$ cat src/rtl/rfid_timing_pkg.sv
`default_nettype none
// ============================================================================
// Module      : rfid_timing_pkg
// Description : Shared timing definitions for the tag interval arbiter:
//               counter width, saturation value, arbiter state encoding and
//               the standard interval counts loaded by the requesters.
// Revision    : 1.0 - initial release
// ============================================================================
package rfid_timing_pkg;

   // Width of the shared interval counter and of every requester limit.
   localparam int c_CNT_W   = 16;

   // The external counter stops at this value; its overflow flag is count > c_SAT_MAX-1.
   localparam int c_SAT_MAX = 2501;

   // Arbiter sequencing states.
   typedef enum logic [1:0] {
      ST_IDLE = 2'd0,
      ST_RUN  = 2'd1,
      ST_DONE = 2'd2
   } arb_state_t;

   // Standard tag intervals, in clk cycles, loaded by the requesters.
   localparam logic [c_CNT_W-1:0] c_T1_CNT         = 16'd64;
   localparam logic [c_CNT_W-1:0] c_T2_CNT         = 16'd60;
   localparam logic [c_CNT_W-1:0] c_RX_TIMEOUT_CNT = 16'd2400;

endpackage
`default_nettype wire

$ cat src/rtl/rfid_timer_arbiter_if.sv
`default_nettype none
// ============================================================================
// Module      : rfid_timer_arbiter_if
// Description : Requester-side bundle of the interval arbiter: level requests,
//               packed limits, one-hot grant, done pulses and busy flag.
// Revision    : 1.0 - initial release
// ============================================================================
interface rfid_timer_arbiter_if
   import rfid_timing_pkg::*;
#(
   parameter int NREQ  = 3,
   parameter int CNT_W = c_CNT_W
);
   logic [NREQ-1:0]       req;
   logic [NREQ*CNT_W-1:0] req_limit;
   logic [NREQ-1:0]       grant;
   logic [NREQ-1:0]       done;
   logic                  busy;

   // Requester side drives requests and limits.
   modport master (
      output req,
      output req_limit,
      input  grant,
      input  done,
      input  busy
   );

   // Arbiter side answers with grant, done and busy.
   modport slave (
      input  req,
      input  req_limit,
      output grant,
      output done,
      output busy
   );
endinterface
`default_nettype wire

$ cat src/rtl/rfid_rr_pick.sv
`default_nettype none
// ============================================================================
// Module      : rfid_rr_pick
// Description : Combinational round-robin picker. Selects the first active
//               request at or after position last+1 (modulo NREQ).
// Revision    : 1.0 - initial release
// ============================================================================
module rfid_rr_pick #(
   parameter int NREQ = 3
) (
   input  logic [NREQ-1:0]         i_req,
   input  logic [$clog2(NREQ)-1:0] i_last,
   output logic [NREQ-1:0]         o_grant,
   output logic [$clog2(NREQ)-1:0] o_idx,
   output logic                    o_valid
);
   localparam int c_IDX_W = $clog2(NREQ);

   // Walk the positions in rotating priority order; the first hit wins.
   always_comb begin
      o_grant = '0;
      o_idx   = '0;
      o_valid = 1'b0;
      for (int k = 1; k <= NREQ; k++) begin
         for (int m = 0; m < NREQ; m++) begin
            if (!o_valid && (m == ((int'(i_last) + k) % NREQ)) && i_req[m]) begin
               o_valid    = 1'b1;
               o_grant[m] = 1'b1;
               o_idx      = c_IDX_W'(m);
            end
         end
      end
   end
endmodule
`default_nettype wire

$ cat src/rtl/rfid_timer_arbiter.sv
`default_nettype none
// ============================================================================
// Module      : rfid_timer_arbiter
// Description : Shares one external saturating interval counter among NREQ
//               requesters. Round-robin arbitration, limit latch with clamp,
//               counter reset/enable sequencing and a one-cycle done pulse.
//               Every output is taken straight from a flop so ctr_reset is
//               glitch-free for the counter's asynchronous reset.
// Revision    : 1.0 - initial release
// ============================================================================
module rfid_timer_arbiter
   import rfid_timing_pkg::*;
#(
   parameter int NREQ    = 3,
   parameter int CNT_W   = c_CNT_W,
   parameter int SAT_MAX = c_SAT_MAX
) (
   input  logic                 clk,
   input  logic                 reset,
   rfid_timer_arbiter_if.slave  bus,
   output logic                 ctr_reset,
   output logic                 ctr_enable,
   input  logic [CNT_W-1:0]     ctr_count,
   input  logic                 ctr_overflow
);
   localparam int                   c_IDX_W     = $clog2(NREQ);
   localparam logic [c_IDX_W-1:0]   c_LAST_RST  = c_IDX_W'(NREQ - 1);
   localparam logic [CNT_W-1:0]     c_SAT_LIMIT = CNT_W'(SAT_MAX);

   arb_state_t          r_state;
   arb_state_t          w_state_nxt;
   logic [c_IDX_W-1:0]  r_last;
   logic [c_IDX_W-1:0]  w_last_nxt;
   logic [c_IDX_W-1:0]  r_gidx;
   logic [c_IDX_W-1:0]  w_gidx_nxt;
   logic [CNT_W-1:0]    r_limit;
   logic [CNT_W-1:0]    w_limit_nxt;
   logic [NREQ-1:0]     r_grant;
   logic [NREQ-1:0]     w_grant_nxt;
   logic [NREQ-1:0]     r_done;
   logic [NREQ-1:0]     w_done_nxt;
   logic                r_busy;
   logic                w_busy_nxt;
   logic                r_ctr_reset;
   logic                w_ctr_reset_nxt;
   logic                r_ctr_enable;
   logic                w_ctr_enable_nxt;

   logic [NREQ-1:0]     w_pick_grant;
   logic [c_IDX_W-1:0]  w_pick_idx;
   logic                w_pick_valid;
   logic [CNT_W-1:0]    w_limits [NREQ];
   logic [CNT_W-1:0]    w_limit_sel;
   logic [CNT_W-1:0]    w_limit_clamped;
   logic                w_expired;
   logic                w_req_held;

   rfid_rr_pick #(
      .NREQ    (NREQ)
   ) u_pick (
      .i_req   (bus.req),
      .i_last  (r_last),
      .o_grant (w_pick_grant),
      .o_idx   (w_pick_idx),
      .o_valid (w_pick_valid)
   );

   generate
      for (genvar i = 0; i < NREQ; i++) begin : g_limit_slice
         assign w_limits[i] = bus.req_limit[i*CNT_W +: CNT_W];
      end
   endgenerate

   // Limits beyond the saturation point could never be reached, so clamp them.
   assign w_limit_sel     = w_limits[w_pick_idx];
   assign w_limit_clamped = (w_limit_sel > c_SAT_LIMIT) ? c_SAT_LIMIT : w_limit_sel;
   assign w_expired       = (ctr_count >= r_limit) || ctr_overflow;
   assign w_req_held      = bus.req[r_gidx];

   assign bus.grant  = r_grant;
   assign bus.done   = r_done;
   assign bus.busy   = r_busy;
   assign ctr_reset  = r_ctr_reset;
   assign ctr_enable = r_ctr_enable;

   // State and output registers; reset holds the counter cleared.
   always_ff @(posedge clk or posedge reset) begin
      if (reset) begin
         r_state      <= ST_IDLE;
         r_last       <= c_LAST_RST;
         r_gidx       <= '0;
         r_limit      <= '0;
         r_grant      <= '0;
         r_done       <= '0;
         r_busy       <= 1'b0;
         r_ctr_reset  <= 1'b1;
         r_ctr_enable <= 1'b0;
      end else begin
         r_state      <= w_state_nxt;
         r_last       <= w_last_nxt;
         r_gidx       <= w_gidx_nxt;
         r_limit      <= w_limit_nxt;
         r_grant      <= w_grant_nxt;
         r_done       <= w_done_nxt;
         r_busy       <= w_busy_nxt;
         r_ctr_reset  <= w_ctr_reset_nxt;
         r_ctr_enable <= w_ctr_enable_nxt;
      end
   end

   // Next state and next registered outputs; expiry beats a dropped request.
   always_comb begin
      w_state_nxt      = r_state;
      w_last_nxt       = r_last;
      w_gidx_nxt       = r_gidx;
      w_limit_nxt      = r_limit;
      w_grant_nxt      = r_grant;
      w_done_nxt       = '0;
      w_busy_nxt       = r_busy;
      w_ctr_reset_nxt  = r_ctr_reset;
      w_ctr_enable_nxt = r_ctr_enable;
      case (r_state)
         ST_IDLE: begin
            w_grant_nxt      = '0;
            w_busy_nxt       = 1'b0;
            w_ctr_reset_nxt  = 1'b1;
            w_ctr_enable_nxt = 1'b0;
            if (w_pick_valid) begin
               w_state_nxt      = ST_RUN;
               w_gidx_nxt       = w_pick_idx;
               w_limit_nxt      = w_limit_clamped;
               w_grant_nxt      = w_pick_grant;
               w_busy_nxt       = 1'b1;
               w_ctr_reset_nxt  = 1'b0;
               w_ctr_enable_nxt = 1'b1;
            end
         end
         ST_RUN: begin
            if (w_expired) begin
               w_state_nxt      = ST_DONE;
               w_done_nxt       = r_grant;
               w_ctr_reset_nxt  = 1'b1;
               w_ctr_enable_nxt = 1'b0;
            end else if (!w_req_held) begin
               w_state_nxt      = ST_IDLE;
               w_grant_nxt      = '0;
               w_busy_nxt       = 1'b0;
               w_ctr_reset_nxt  = 1'b1;
               w_ctr_enable_nxt = 1'b0;
            end
         end
         ST_DONE: begin
            w_state_nxt      = ST_IDLE;
            w_last_nxt       = r_gidx;
            w_grant_nxt      = '0;
            w_busy_nxt       = 1'b0;
            w_ctr_reset_nxt  = 1'b1;
            w_ctr_enable_nxt = 1'b0;
         end
         default: begin
            w_state_nxt      = ST_IDLE;
            w_grant_nxt      = '0;
            w_busy_nxt       = 1'b0;
            w_ctr_reset_nxt  = 1'b1;
            w_ctr_enable_nxt = 1'b0;
         end
      endcase
   end
endmodule
`default_nettype wire

$ cat src/flat_wrapper.sv
// flat-port wrapper written by rule: the top's interface ports become plain ports
module rfid_timer_arbiter_flat import rfid_timing_pkg::*;
#(
   parameter int NREQ    = 3,
   parameter int CNT_W   = c_CNT_W,
   parameter int SAT_MAX = c_SAT_MAX
)
  (clk, reset, ctr_reset, ctr_enable, ctr_count, ctr_overflow, bus_req, bus_req_limit, bus_grant, bus_done, bus_busy);
  rfid_timer_arbiter_if #(.NREQ(NREQ), .CNT_W(CNT_W)) bus_i ();
  input  logic clk;
  input  logic reset;
  output logic ctr_reset;
  output logic ctr_enable;
  input  logic [CNT_W-1:0] ctr_count;
  input  logic ctr_overflow;
  input wire logic [$bits(bus_i.req)-1:0] bus_req;
  input wire logic [$bits(bus_i.req_limit)-1:0] bus_req_limit;
  output wire logic [$bits(bus_i.grant)-1:0] bus_grant;
  output wire logic [$bits(bus_i.done)-1:0] bus_done;
  output wire logic [$bits(bus_i.busy)-1:0] bus_busy;
  assign bus_i.req = bus_req;
  assign bus_i.req_limit = bus_req_limit;
  assign bus_grant = bus_i.grant;
  assign bus_done = bus_i.done;
  assign bus_busy = bus_i.busy;
  rfid_timer_arbiter #(.NREQ(NREQ), .CNT_W(CNT_W), .SAT_MAX(SAT_MAX)) u_core (.clk(clk), .reset(reset), .bus(bus_i), .ctr_reset(ctr_reset), .ctr_enable(ctr_enable), .ctr_count(ctr_count), .ctr_overflow(ctr_overflow));
endmodule
$ cat config.mk
export PLATFORM = asap7
export DESIGN_NAME = rfid_timer_arbiter_flat
export DESIGN_NICKNAME = d
export VERILOG_FILES = /design/src/rtl/rfid_timing_pkg.sv /design/src/rtl/rfid_timer_arbiter_if.sv /design/src/rtl/rfid_rr_pick.sv /design/src/rtl/rfid_timer_arbiter.sv /design/src/flat_wrapper.sv
export SDC_FILE = /design/constraint.sdc
export NUM_CORES = 1
export LEC_CHECK = 0
export BUFFER_PORTS_ARGS = -buffer_cell BUFx4_ASAP7_75t_R
export CORE_ASPECT_RATIO = 1.25
export CORE_MARGIN = 0.75
export CORE_UTILIZATION = 47
export CORNER = BC
export CTS_BUF_LIST = BUFx16f_ASAP7_75t_R
export CTS_CLUSTER_DIAMETER = 5
export DETAILED_ROUTE_END_ITERATION = 10
export HOLD_SLACK_MARGIN = 3.0
export MAX_ROUTING_LAYER = M5
export PLACE_DENSITY = 0.78
export SLEW_MARGIN = 25
export SYNTH_ARGS = -nofsm -noshare
export SYNTH_HDL_FRONTEND = slang
export SYNTH_HIERARCHICAL = 1
export SYNTH_MINIMUM_KEEP_SIZE = 0
export SYNTH_SLANG_ARGS = --single-unit
$ cat constraint.sdc
# times in ps, capacitances in fF
create_clock -name clk -period 260 [get_ports clk]
set_input_delay 26 -clock clk [delete_from_list [all_inputs] [get_ports clk]]
set_output_delay 26 -clock clk [all_outputs]
set_load 2 [all_outputs]
Yosys cells after proc, flatten, opt, wreduce, memory -nomap -nowiden
Cells that the tools add are included.
- $add $sub $neg: 3
- divide/modulo/power cells: 3
- order comparisons: 4
- eq/ne operators: 12
- multiplexer cells: 51
- bitwise gates (word level): 1
- reduce and logical (&&, ||, !) cells: 33
- operator list (operator ; count):
    $eq 2x32->1 const A ; 3
    $eq 3x32->1 const A ; 3
    $logic_not 32->1 ; 3
    $mod 32x3->32 const B ; 3
    $mux 16 ; 3
    $bmux 16 s2 ; 1
    $mux 1 ; 26
    $mux 2 ; 10
    $logic_and 1x1->1 ; 17
    $ge 16x16->1 ; 1
    $gt 16x12->1 const B ; 1
    $mux 3 ; 5
    $logic_not 1->1 ; 8
    $add 2x2->3 const B ; 2
    $ne 2x2->1 const B ; 3
    $pmux 1 s2 ; 3
    $pmux 3 s2 ; 1
    $reduce_and 2->1 ; 3
    $pmux 2 s2 ; 1
    $add 2x1->3 const B ; 1
    $ge 3x3->1 const B ; 1
    $lt 2x3->1 const B ; 1
    $ne 3x2->1 const B ; 1
    $not 2->3 ; 1
    5 further kinds ; 5
- flip-flop bits (word level): 31
- input port bits: 70
- output and inout port bits: 9
- logic and storage cells: 116

Logic depth before layout (Yosys ltp)
Gate-level depths: netlist (run 1).
- depth after elaboration: 43
- depth in mapped cells: 14
- gate-level depth less buffers: 10

Cells and area by module
Netlist (run 1), hierarchy kept.
- by module, submodules not included (module ; times used ; cells an instance ; area each (µm²) ; seq. area each (µm²)):
    rfid_timer_arbiter ; 1 ; 204 ; 28.358 ; 10.235
    rfid_rr_pick ; 1 ; 14 ; 1.327 ; 0.000

Worst setup path after synthesis (run 1)
OpenSTA, ideal clock, no wires.
- path type: reg-to-reg
- start point: register u_core.r_last[0]
- end point: register u_core.r_limit[1]
- library setup time: 14.7 ps
- data arrival time: 271.0 ps
- required time: 245.3 ps
- setup slack: -25.7 ps
- stages on the path, launching flop included: 14
- buffers on the path: 3
- period minus slack after synthesis: 285.7 ps
- path through: DFFASRHQNx1 INVx1 INVx3 OR3x1 OA211x2 BUFx2 BUFx6f OR4x1 OA22x2 AOI221x1 AO31x2 OA211x2 BUFx6f AO22x2
- word-level cells in the longest chain between the ends: 43
- elaborated cells on any way between the ends: 64
- those cells by class: 3 x add/sub; 3 x div; 1 x order compare; 6 x eq/ne; 21 x mux; 1 x bitwise; 29 x reduce/logical
- ends and longest elaborated chain (what ; line ; RTL):
    from (decl) ; rfid_timer_arbiter.sv:32 ; logic [c_IDX_W-1:0] r_last;
    from (signal assigned) ; rfid_timer_arbiter.sv:90 ; r_last <= c_LAST_RST;
    from (signal assigned) ; rfid_timer_arbiter.sv:100 ; r_last <= w_last_nxt;
    $add 2x1->3 ; rfid_rr_pick.sv:26 ; if (!o_valid && (m == ((int'(i_last) + k) % NREQ)) && i_req[m]) begin
    $mod 32x3->32 ; rfid_rr_pick.sv:26 ;
    $logic_not 32->1 ; rfid_rr_pick.sv:26 ;
    $logic_and 1x1->1 ; rfid_rr_pick.sv:26 ;
    $mux 1 ; rfid_rr_pick.sv:26 ;
    $logic_not 1->1 ; rfid_rr_pick.sv:26 ;
    $logic_and 1x1->1 (2 in series) ; rfid_rr_pick.sv:26 ;
    $mux 1 ; rfid_rr_pick.sv:26 ;
    (+25 left out) ; n/a ;
    $logic_and 1x1->1 (2 in series) ; rfid_rr_pick.sv:26 ;
    $mux 2 (*) ; rfid_rr_pick.sv:26 ;
    via u_core.w_pick_idx[0] ; rfid_timer_arbiter.sv:50 ; logic [c_IDX_W-1:0] w_pick_idx;
    $not 2->3 (implied by the code) (*) ; rfid_timer_arbiter.sv:75 ; assign w_limit_sel = w_limits[w_pick_idx];
    $bmux 16 s2 (*) ; rfid_timer_arbiter.sv:75 ;
    $mux 16 (implied by the code) (*) (2 in series) ; rfid_timer_arbiter.sv:75 ;
    $gt 16x12->1 ; rfid_timer_arbiter.sv:76 ; assign w_limit_clamped = (w_limit_sel > c_SAT_LIMIT) ? c_SAT_LIMIT : w_limit_sel;
    $mux 16 (*) ; rfid_timer_arbiter.sv:76 ;
    to (signal assigned) ; rfid_timer_arbiter.sv:102 ; r_limit <= w_limit_nxt;
    to (decl) ; rfid_timer_arbiter.sv:36 ; logic [CNT_W-1:0] r_limit;
Mark *: on every way through the listed nets, which the timed path passes. The rest lies on a longest branch. The select of a mux whose other input is x is not followed.
A chain may end at the register's enable or synchronous reset.

Final worst setup path (run 1)
- start point: register u_core.r_last[0]
- end point: register u_core.r_limit[8]
- word-level cells in the longest chain between the ends: 43
- elaborated cells on any way between the ends: 64
- those cells by class: 3 x add/sub; 3 x div; 1 x order compare; 6 x eq/ne; 21 x mux; 1 x bitwise; 29 x reduce/logical
- ends and longest elaborated chain (what ; line):
    $add 2x1->3 ; rfid_rr_pick.sv:26
    $mod 32x3->32 ; rfid_rr_pick.sv:26
    $logic_not 32->1 ; rfid_rr_pick.sv:26
    $logic_and 1x1->1 ; rfid_rr_pick.sv:26
    $mux 1 ; rfid_rr_pick.sv:26
    $logic_not 1->1 ; rfid_rr_pick.sv:26
    $logic_and 1x1->1 (2 in series) ; rfid_rr_pick.sv:26
    $mux 1 ; rfid_rr_pick.sv:26
    (+24 left out) ; n/a
    $logic_not 1->1 ; rfid_rr_pick.sv:26
    $logic_and 1x1->1 (2 in series) ; rfid_rr_pick.sv:26
    $mux 2 ; rfid_rr_pick.sv:26
    $not 2->3 (implied by the code) ; rfid_timer_arbiter.sv:75
    $bmux 16 s2 ; rfid_timer_arbiter.sv:75
    $mux 16 (implied by the code) (2 in series) ; rfid_timer_arbiter.sv:75
    $gt 16x12->1 ; rfid_timer_arbiter.sv:76
    $mux 16 ; rfid_timer_arbiter.sv:76
Several ways; a longest one is shown, not always the timed one. The select of a mux whose other input is x is not followed.

==> results of run 1 <==
-- flip-flops by register name (all words and copies together) (netlist names) --
name	flops
u_core/bus.busy	1
u_core/bus.done	3
u_core/bus.grant	3
u_core/ctr_enable	1
u_core/ctr_reset	1
u_core/r_gidx	2
u_core/r_last	2
u_core/r_limit	12
u_core/r_state	2
-- cell families (layout without fill, tap and decap cells) --
family | Yosys count | after routing
buffers and inverters | 43 | 139
AOI/OAI and AO/OA | 79 | 80
DFF | 27 | 27
and+or+nand+nor | 59 | 59
other | 1 | 27
xor gates and xnor gates | 9 | 9
-- through the flow --
stage / hold WS, ps / power, mW / cells / instance area [um2] / setup TNS (ps)
floorplan: 29.4 / 0.861 / 244 / 31.1 / -148
global placement: 38.1 / 1.00 / 398 / 41.7 / -65.4
detailed placement: 38.8 / 1.01 / 398 / 41.7 / -89.1
CTS: 16.0 / 1.19 / 405 / 43.1 / -59.1
global route: 16.1 / 1.23 / 405 / 43.1 / -156
finish: 16.7 / 1.18 / 405 / 43.1 / -70.6
-- worst max-delay path, stage by stage (launching register included) --
cell and delay (ps):
DFFASRHQNx1 42, INVx2 13, INVx3 7, OR3x1 19, OA211x2 33, BUFx6f 18, INVx6 7, BUFx6f 14
AO21x1 15, AOI22x1 10, OR4x1 30, OA211x2 30, AOI22x1 13
-- cell usage in the layout, fill, tap and decap left out, drive strengths merged --
cell type,n
NAND2,10
OR4,9
OAI21,3
AND3,7
DFFASRHQN,27
TIEHI,27
AO221,1
AND4,1
AND2,18
AOI211,1
AOI21,6
OR2,3
OA211,7
OAI22,4
OR3,3
INV,33
XNOR2,9
AO31,1
BUF,106
OA21,9
AO21,20
AOI22,16
AO22,9
OR5,3
AOI221,2
OA22,1
NOR2,5
-- how the worst min path moves through the flow --
stage	end	slack (ps)	cells past startpoint
2_1_floorplan	u_core/r_limit[0]	29	2
3_3_place_gp	u_core/bus.busy	38	1
3_5_place_dp	u_core/bus.grant[0]	39	1
4_1_cts	u_core/r_limit[0]	16	3
5_1_grt	u_core/r_limit[0]	16	3
6_report	u_core/r_limit[0]	17	3
-- cell type report --
class | instances | area (um2)
Timing Repair inverter | 1 | 0.0875
Inverter | 31 | 1.49
Clock buffer | 3 | 0.962
Tie cell | 27 | 1.18
Timing Repair Buffer | 103 | 10.4
Tap cell | 64 | 1.87
Clock inverter | 1 | 0.0875
Fill cell | 328 | 18.0
Sequential cell | 27 | 10.2
Multi-Input combinational cell | 148 | 16.8
-- routing by layer --
layer,part of all wire,up-vias,global-route usage
M7,0,-,-
M6,0,0,-
M5,0.041,0,0.0276
M4,0.062,30,0.0200
M3,0.50,117,0.168
M2,0.39,1209,0.179
M1,-,991,-
-- power by group through the flow --
| stage | clock, mW | sequential (mW) | combinational [mW] |
|---|---|---|---|
| 2_1_floorplan | 0 | 0.318 | 0.543 |
| 3_3_place_gp | 0 | 0.325 | 0.676 |
| 3_5_place_dp | 0 | 0.327 | 0.682 |
| 4_1_cts | 0.167 | 0.324 | 0.698 |
| 5_1_grt | 0.171 | 0.329 | 0.726 |
| 6_report | 0.166 | 0.323 | 0.695 |
-- what timing repair did --
| action | in CTS | in global routing |
|---|---|---|
| endpoints found under the setup margin | 9 | 9 |
| pin swaps | 3 | 1 |
| hold buffers | 0 | 0 |
| hold endpoints to repair | 0 | 0 |
| cloned | 2 | 0 |
| setup buffers | 1 | 0 |
==> flow_metrics.env, run 1 <==
export IMPL_wl_m4_um=35
export IMPL_synth_common_cells="INVx1, DFFASRHQNx1, AO21x1"
export IMPL_grt_total_usage=0.106
export IMPL_synth_largest_type_area_fraction=0.345
export IMPL_worst_setup_path_startpoint="u_core/r_last[0]"
export IMPL_share_clk_of_total_power=0.140
export IMPL_path_max_fanout=7
export IMPL_synth_distinct_cells=36
export IMPL_post_synth_inst_count=218
export IMPL_finalWeightedCongestion=0.597
export IMPL_drc=0
export IMPL_route_detailed_wl_per_inst_um=1.40
export IMPL_synth_comb_area_leader="compound AO/OA/AOI/OAI gates"
export IMPL_synthesized_area_fraction_occupied_by_xor_and_xnor_cells=0.0491
export IMPL_setup_viol=9
export IMPL_worst_r2r_startpoint="u_core/r_last[0]"
export IMPL_regToRegEndpoint="u_core/r_limit[8]"
export IMPL_timing_reg2reg_worst_path_depth=12
export IMPL_max_cap_violations=0
export IMPL_timing_reg2reg_setup_slack_ps=-9
export IMPL_status="finished, violations left"
export IMPL_design_final_nets=412
export IMPL_grt_max_degree=17
export IMPL_post_synth_instance_area_um2=29.7
export IMPL_die_width_um=8.61
export IMPL_cts_buffer_count=3
export IMPL_min_period_ps=269
export IMPL_clock_path_buffers=2
export IMPL_p_int_uw=736
export IMPL_synthToLayoutAreaGrowth_pct=45.2
export IMPL_synthesized_area_fraction_occupied_by_ao_oa_aoi_and_oai_cells=0.326
export IMPL_required_ps=273
export IMPL_slew_limit_headroom=0.692
export IMPL_seq_area_frac_synth=0.345
export IMPL_first_pass_grt_wire_length_um=979
export IMPL_htreeDepth=1
export IMPL_coreArea_um2=61.1
export IMPL_biggest_area_contributors_in_the_synthesized_netlist="DFFASRHQNx1, AOI22x1, AO21x1, AND2x2, XNOR2x2"
export IMPL_wl_um=565
export IMPL_clock_latency_ps=30
export IMPL_switchingPower_uw=447
export IMPL_clock_sink_count=27
export IMPL_hold_path_class="input pin to flop"
export IMPL_dpl_worst_slack_ps=-11.4
export IMPL_ys_flop_type="DFFASRHQNx1"
export IMPL_seq_power_share=0.273
export IMPL_total_overflow_reported_by_the_global_router=0
export IMPL_hpwl_um=492
export IMPL_detail_route_antenna_nets=0
export IMPL_drt_iter0_drc=46
export IMPL_io_buffers=78
export IMPL_period_share=1.03
export IMPL_yosys_area_share_simple=0.186
export IMPL_detail_route_first_pass_iterations=4
export IMPL_synth_area_per_cell_um2=0.136
export IMPL_die_y_um=10.4
export IMPL_tritoncts="built"
export IMPL_sw_frac_of_total=0.378
export IMPL_clock_transition_time_at_the_flip_flop_clock_pins_of_the_worst_setup_and_hold_paths_ps=10
export IMPL_antenna_diode_instance_count=0
export IMPL_cp_start_kind="flop"
export IMPL_synth_top_cell_by_area="DFFASRHQNx1"
export IMPL_crit_type="flop to flop"
export IMPL_max_clock_freq_mhz=3720
export IMPL_post_synth_fa_ha_maj_area_fraction=0
export IMPL_setup_repair_after_global_routing_missed_its_margin="true"
export IMPL_first_global_vias=2345
export IMPL_placementRows=32
export IMPL_synth_seq_cells=27
export IMPL_floorplan_io_pins=79
export IMPL_vias_per_cell=5.80
export IMPL_cts_root_buffer_cell="BUFx16f"
export IMPL_proportion_of_layout_cells_with_a_drive_suffix_above_1=0.481
export IMPL_power_static_leakage_nw=24.6
export IMPL_floorplan_initialDensity=0.486
export IMPL_finalClockSkew_ps=1.95
export IMPL_power_density_nw_per_um2=27500
export IMPL_wl_m3_um=283
export IMPL_postSynth_asyncResetShare=1.00
export IMPL_dieArea_um2=89.4
export IMPL_gate_power_share=0.587
export IMPL_postCtsResizedCells=0
export IMPL_hold_violations_final=0
export IMPL_finish_utilization=0.705
export IMPL_m2_routed_length_um=222
export IMPL_failing_checks="negative setup slack"
export IMPL_setup_worst_path_end_class="flop"
export IMPL_setup_worst_path_end="u_core/r_limit[8]"
export IMPL_dr_total_vias=2347
export IMPL_tightestPinTransition_ps=98.5
export IMPL_yosysWarnings=34
export IMPL_worst_ir_drop_vdd_v=0.00662
export IMPL_setup_ws_ps=-8.68
export IMPL_finalMaxSlewViolations=0
export IMPL_synth_most_common_cell="INVx1"
export IMPL_worst_hold_start="bus_req_limit[32]"
export IMPL_worst_ep_arrival_time_ps=282
No activity file was read; power rests on OpenSTA's default activity.
==> inputs of run 2 (changes only) <==
Settings changed: BUFFER_PORTS_ARGS -buffer_cell BUFx4_ASAP7_75t_R to -buffer_cell BUFx2_ASAP7_75t_R.
==> flow_metrics.env, run 2 (same netlist as run 1, synthesis figures left out) <==
export IMPL_status="finished, violations left"
export IMPL_failing_checks="negative setup slack"
export IMPL_multi_input_comb_area_um2=16.8
export IMPL_proportion_of_layout_cells_with_a_drive_suffix_above_1=0.491
export IMPL_worst_r2r_startpoint="u_core/r_last[0]"
export IMPL_design_final_nets=419
export IMPL_setup_worst_path_end_class="flop"
export IMPL_synthToLayoutAreaGrowth_pct=39.6
export IMPL_min_period_ps=270
export IMPL_worst_ir_drop_vdd_v=0.00652
export IMPL_seq_power_share=0.273
export IMPL_drc=0
export IMPL_cts_buffer_count=3
export IMPL_grt_max_degree=17
export IMPL_setup_repair_after_global_routing_missed_its_margin="true"
export IMPL_required_ps=274
export IMPL_sw_frac_of_total=0.382
export IMPL_power_density_nw_per_um2=28600
export IMPL_clock_latency_ps=30
export IMPL_tritoncts="built"
export IMPL_floorplan_initialDensity=0.486
export IMPL_ctsHoldBuffers=0
export IMPL_crit_type="flop to flop"
export IMPL_finalMaxSlewViolations=0
export IMPL_vias_per_cell=5.84
export IMPL_path_max_fanout=13
export IMPL_slew_limit_headroom=0.681
export IMPL_setup_ws_ps=-9.55
export IMPL_max_cap_violations=0
export IMPL_cp_common_cell="OA211x2"
export IMPL_die_y_um=10.4
export IMPL_dr_total_vias=2405
export IMPL_worst_hold_start="bus_req_limit[32]"
export IMPL_setup_total_negative_slack_ps=-52.4
export IMPL_first_pass_grt_wire_length_um=993
export IMPL_p_int_uw=733
export IMPL_clock_path_buffers=2
export IMPL_clock_transition_time_at_the_flip_flop_clock_pins_of_the_worst_setup_and_hold_paths_ps=10
export IMPL_finalWeightedCongestion=0.568
export IMPL_hold_violations_final=0
export IMPL_finalClockSkew_ps=1.73
export IMPL_hold_path_class="input pin to flop"
export IMPL_drt_iter0_drc=45
export IMPL_post_place_cells=401
export IMPL_tightestPinTransition_ps=102
export IMPL_crit_path_max_cell_delay_ps=42
export IMPL_layout_commonest_cell="BUFx2"
export IMPL_worst_setup_path_startpoint="u_core/r_last[0]"
export IMPL_slowest_stage="DFFASRHQNx1"
export IMPL_crit_path_cell_trace="INVx2 -> BUFx6f -> XNOR2x1 -> OA211x2 -> BUFx6f -> NAND2x1 -> OA211x2 -> OR4x1 -> AND4x1 -> OA211x2 -> AOI22x1"
export IMPL_total_overflow_reported_by_the_global_router=0
export IMPL_clock_sink_count=27
export IMPL_fillCellCount=347
export IMPL_die_width_um=8.61
export IMPL_coreArea_um2=61.1
export IMPL_floorplan_io_pins=79
export IMPL_dieArea_um2=89.4
export IMPL_worst_ep_arrival_time_ps=284
export IMPL_largest_register_ffs=12
export IMPL_placementRows=32
export IMPL_power_static_leakage_nw=22.6
export IMPL_period_share=1.04
export IMPL_hpwl_um=493
export IMPL_antenna_diode_instance_count=0
export IMPL_largest_register="u_core/r_limit"
export IMPL_cts_root_buffer_cell="BUFx16f"
export IMPL_detail_route_antenna_nets=0
export IMPL_final_cell_count_no_fill=412
export IMPL_share_clk_of_total_power=0.140
export IMPL_wl_um=571
export IMPL_route_detailed_wl_per_inst_um=1.39
export IMPL_io_buffers=78
export IMPL_cp_start_kind="flop"
export IMPL_final_cell_mix="BUFx2, INVx1, DFFASRHQNx1, TIEHIx1, BUFx3"
export IMPL_grt_total_usage=0.108
export IMPL_switchingPower_uw=453
export IMPL_setup_viol=9
export IMPL_max_clock_freq_mhz=3710
export IMPL_detail_route_first_pass_iterations=3
export IMPL_htreeDepth=1
export IMPL_gate_power_share=0.587
export IMPL_area_of_all_sequential_standard_cells_um2=10.2
export IMPL_first_global_vias=2550
## run 2: cell types whose count changed in the layout (fill, tap and decap cells not counted)
| cell | previous run | this run |
|---|---|---|
| BUFx4 | 78 | 0 |
| BUFx3 | 20 | 27 |
| BUFx2 | 0 | 78 |
## run 2: power by group through the flow
stage	combinational [mW]	clock (mW)	sequential, mW
2_1_floorplan	0.543	0	0.318
3_3_place_gp	0.653	0	0.324
3_5_place_dp	0.660	0	0.327
4_1_cts	0.699	0.167	0.324
5_1_grt	0.731	0.171	0.329
6_report	0.697	0.166	0.324
## run 2: layout make-up
class | count | area share
clock buffers | 3 | 0.0232
clock inverters | 1 | 0.00211
multi-input cells | 148 | 0.405
repair buffers | 110 | 0.212
well taps | 64 | 0.0450
tie cells | 27 | 0.0285
flip-flops and latches | 27 | 0.247
inverters | 31 | 0.0359
repair inverters | 1 | 0.00211
## run 2: timing repair
action	in CTS	in global routing
setup buffers	5	0
endpoints found under the setup margin	9	9
gates resized for setup	0	0
pin swaps	12	9
cloned	2	0
## run 2: layer usage
metal,routed length [um],GRT usage,vias to the layer above
M7,0,-,-
M6,0,-,0
M5,26,0.0333,0
M4,39,0.0163,33
M3,289,0.183,122
M2,216,0.165,1245
M1,-,-,1005
## run 2: per-stage QoR
stage	util	setup WS, ps	cell area (um2)	total power [mW]	hold WS [ps]
after floorplan	-	-19.8	31.1	0.861	29.4
after global routing	0.678	-19.0	41.5	1.23	11.3
final	0.678	-9.55	41.5	1.19	10.8
after global placement	0.649	-9.48	39.6	0.978	38.1
after CTS	0.678	-8.67	41.5	1.19	10.5
after detailed placement	0.649	-11.2	39.6	0.986	39.0
## run 2: final timing paths
check | depth (start not counted) | endpoint | slack [ps]
max | 11 | u_core/r_limit[6] | -10
min | 3 | u_core/r_limit[0] | 11
max reg2reg | 11 | u_core/r_limit[6] | -10
min reg2reg | 1 | u_core/bus.busy | 39
max in group asynchronous | 3 | u_core/r_limit[1] | 182
min in group asynchronous | 2 | u_core/bus.done[1] | 19
## run 2: critical path: cells and delay by family (launching register included)
kind	cells	cell delay (ps)
AO/OA/AOI/OAI	4	99
buffers and inverters	3	44
XOR/XNOR	1	16
AND/OR/NAND/NOR	3	48
flip-flops	1	42
==> inputs of run 3 (changes only) <==
Settings changed: CORE_ASPECT_RATIO 1.25 to not set, CORE_UTILIZATION 47 to 48, PLACE_DENSITY 0.78 to 0.77, SYNTH_HIERARCHICAL 1 to not set, SYNTH_MINIMUM_KEEP_SIZE 0 to not set.
==> flow_metrics.env, run 3 <==
export IMPL_wl_m3_um=348
export IMPL_setup_repair_after_global_routing_missed_its_margin="false"
export IMPL_coreArea_um2=67.8
export IMPL_slowest_stage="DFFASRHQNx1"
export IMPL_m2_routed_length_um=283
export IMPL_die_y_um=9.88
export IMPL_hpwl_um=617
export IMPL_first_global_vias=2705
export IMPL_ys_flop_type="DFFASRHQNx1"
export IMPL_grt_total_usage=0.125
export IMPL_clock_path_buffers=2
export IMPL_required_ps=275
export IMPL_clock_sink_count=27
export IMPL_synth_most_common_cell="INVx1"
export IMPL_grt_max_degree=18
export IMPL_max_cap_violations=0
export IMPL_post_cts_setup_buffers=0
export IMPL_seq_area_frac_synth=0.304
export IMPL_power_static_leakage_nw=23.7
export IMPL_largest_register="u_core.r_limit"
export IMPL_postCtsResizedCells=0
export IMPL_detail_route_first_pass_iterations=2
export IMPL_first_pass_grt_wire_length_um=1230
export IMPL_layout_commonest_cell="BUFx2"
export IMPL_post_synth_instance_area_um2=33.7
export IMPL_status="finished, final reports clean"
export IMPL_io_buffers=78
export IMPL_max_clock_freq_mhz=4000
export IMPL_dieArea_um2=97.6
export IMPL_period_share=0.961
export IMPL_biggest_area_contributors_in_the_synthesized_netlist="DFFASRHQNx1, NAND2x1, AO21x1, INVx1, AO31x2"
export IMPL_slew_limit_headroom=0.760
export IMPL_worst_ir_drop_vdd_v=0.00653
export IMPL_clock_latency_ps=30
export IMPL_largest_register_ffs=12
export IMPL_worst_r2r_startpoint="u_core.r_last[1]"
export IMPL_wl_m4_um=67
export IMPL_cp_start_kind="flop"
export IMPL_placementRows=30
export IMPL_route_detailed_wl_per_inst_um=1.71
export IMPL_tritoncts="built"
export IMPL_tightestPinTransition_ps=76.8
export IMPL_crit_type="flop to flop"
export IMPL_synth_seq_cells=27
export IMPL_wl_um=732
export IMPL_crit_path_max_cell_delay_ps=45
export IMPL_clock_transition_time_at_the_flip_flop_clock_pins_of_the_worst_setup_and_hold_paths_ps=10
export IMPL_total_overflow_reported_by_the_global_router=0
export IMPL_drc=0
export IMPL_htreeDepth=1
export IMPL_synth_largest_type_area_fraction=0.304
export IMPL_finalMaxSlewViolations=0
export IMPL_synth_common_cells="INVx1, DFFASRHQNx1, NAND2x1"
export IMPL_worst_setup_path_startpoint="u_core.r_last[1]"
export IMPL_detail_route_antenna_nets=0
export IMPL_cts_root_buffer_cell="BUFx16f"
export IMPL_path_max_fanout=10
export IMPL_hold_violations_final=0
export IMPL_worst_ep_arrival_time_ps=265
export IMPL_antenna_diode_instance_count=0
export IMPL_final_cell_mix="BUFx2, INVx1, DFFASRHQNx1, TIEHIx1, NAND2x1"
export IMPL_die_width_um=9.88
export IMPL_drt_iter0_drc=46
export IMPL_finalClockSkew_ps=2.42
export IMPL_floorplan_io_pins=79
export IMPL_design_final_nets=438
export IMPL_hold_path_class="input pin to async pin"
export IMPL_synthToLayoutAreaGrowth_pct=28.5
export IMPL_dr_total_vias=2812
export IMPL_power_density_nw_per_um2=27100
export IMPL_setup_worst_path_end_class="flop"
export IMPL_cts_buffer_count=3
export IMPL_floorplan_initialDensity=0.497
export IMPL_setup_total_negative_slack_ps=0
export IMPL_vias_per_cell=6.59
export IMPL_synth_top_cell_by_area="DFFASRHQNx1"
export IMPL_postSynth_asyncResetShare=1.00
export IMPL_proportion_of_layout_cells_with_a_drive_suffix_above_1=0.493
export IMPL_synth_distinct_cells=45
export IMPL_setup_viol=0
export IMPL_yosysWarnings=1
export IMPL_min_period_ps=250
export IMPL_synth_area_per_cell_um2=0.131
export IMPL_finalWeightedCongestion=0.609
export IMPL_ctsHoldBuffers=0
export IMPL_post_synth_inst_count=258
export IMPL_finish_utilization=0.639
export IMPL_crit_path_cell_trace="BUFx6f -> OA21x2 -> OAI21x1 -> BUFx3 -> AO31x2 -> AOI221x1 -> NOR3x1 -> OA31x2"
[run 3: through the flow]
stage | worst slack [ps] | cell area (um2) | hold WS, ps | std cells | power [mW]
detailed placement | 8.78 | 42.2 | 39.2 | 423 | 1.00
floorplan | 19.6 | 34.9 | 33.3 | 284 | 0.895
global route | 0.398 | 43.3 | 12.4 | 427 | 1.22
global placement | 11.8 | 42.2 | 38.6 | 423 | 0.996
finish | 10.0 | 43.3 | 11.6 | 427 | 1.17
CTS | 6.10 | 43.3 | 11.0 | 427 | 1.17
[run 3: cell type report]
cell class,count,area [um2]
repair buffers,87,6.53
fillers,389,24.5
clock buffers,3,0.962
inverters,38,1.69
well taps,60,1.75
tie cells,27,1.18
clock inverters,1,0.0875
flip-flops and latches,27,10.2
multi-input cells,184,20.9
[run 3: layer usage]
metal	GRT usage	vias to the layer above	share of wire
M1	-	1125	-
M2	0.216	1474	0.39
M3	0.189	176	0.48
M4	0.0277	37	0.092
M5	0.0380	0	0.045
M6	-	0	0
M7	-	-	0
[run 3: worst paths after layout]
| kind | endpoint | slack (ps) | depth (start not counted) |
|---|---|---|---|
| setup / recovery | u_core.r_limit[10] | 10 | 8 |
| hold / removal | u_core.ctr_enable | 12 | 2 |
| setup reg to reg | u_core.r_limit[10] | 10 | 8 |
| hold reg to reg | u_core.ctr_enable | 39 | 1 |
| max in group asynchronous | u_core.r_limit[10] | 194 | 3 |
| min in group clk | u_core.bus.grant[0] | 22 | 2 |
[run 3: worst max-delay path: cells and delay by family, from the launching register on]
family / cells / cell delay, ps
compound gates: 5 / 114
buf+inv: 2 / 45
flops: 1 / 45
simple gates: 1 / 29
[run 3: where the power goes]
group / internal (mW) / switching, mW / total, mW
clock network: 0.108 / 0.0585 / 0.166
logic: 0.361 / 0.360 / 0.721
registers: 0.239 / 0.0469 / 0.285
[run 3: logic make-up after synthesis]
kind of cell    share of synthesized area
compound gates                      0.342
other cells                       0.00130
xor+xnor                          0.00951
flops                               0.304
simple gates                        0.255
fa+ha+maj                          0.0117
buf+inv                            0.0774
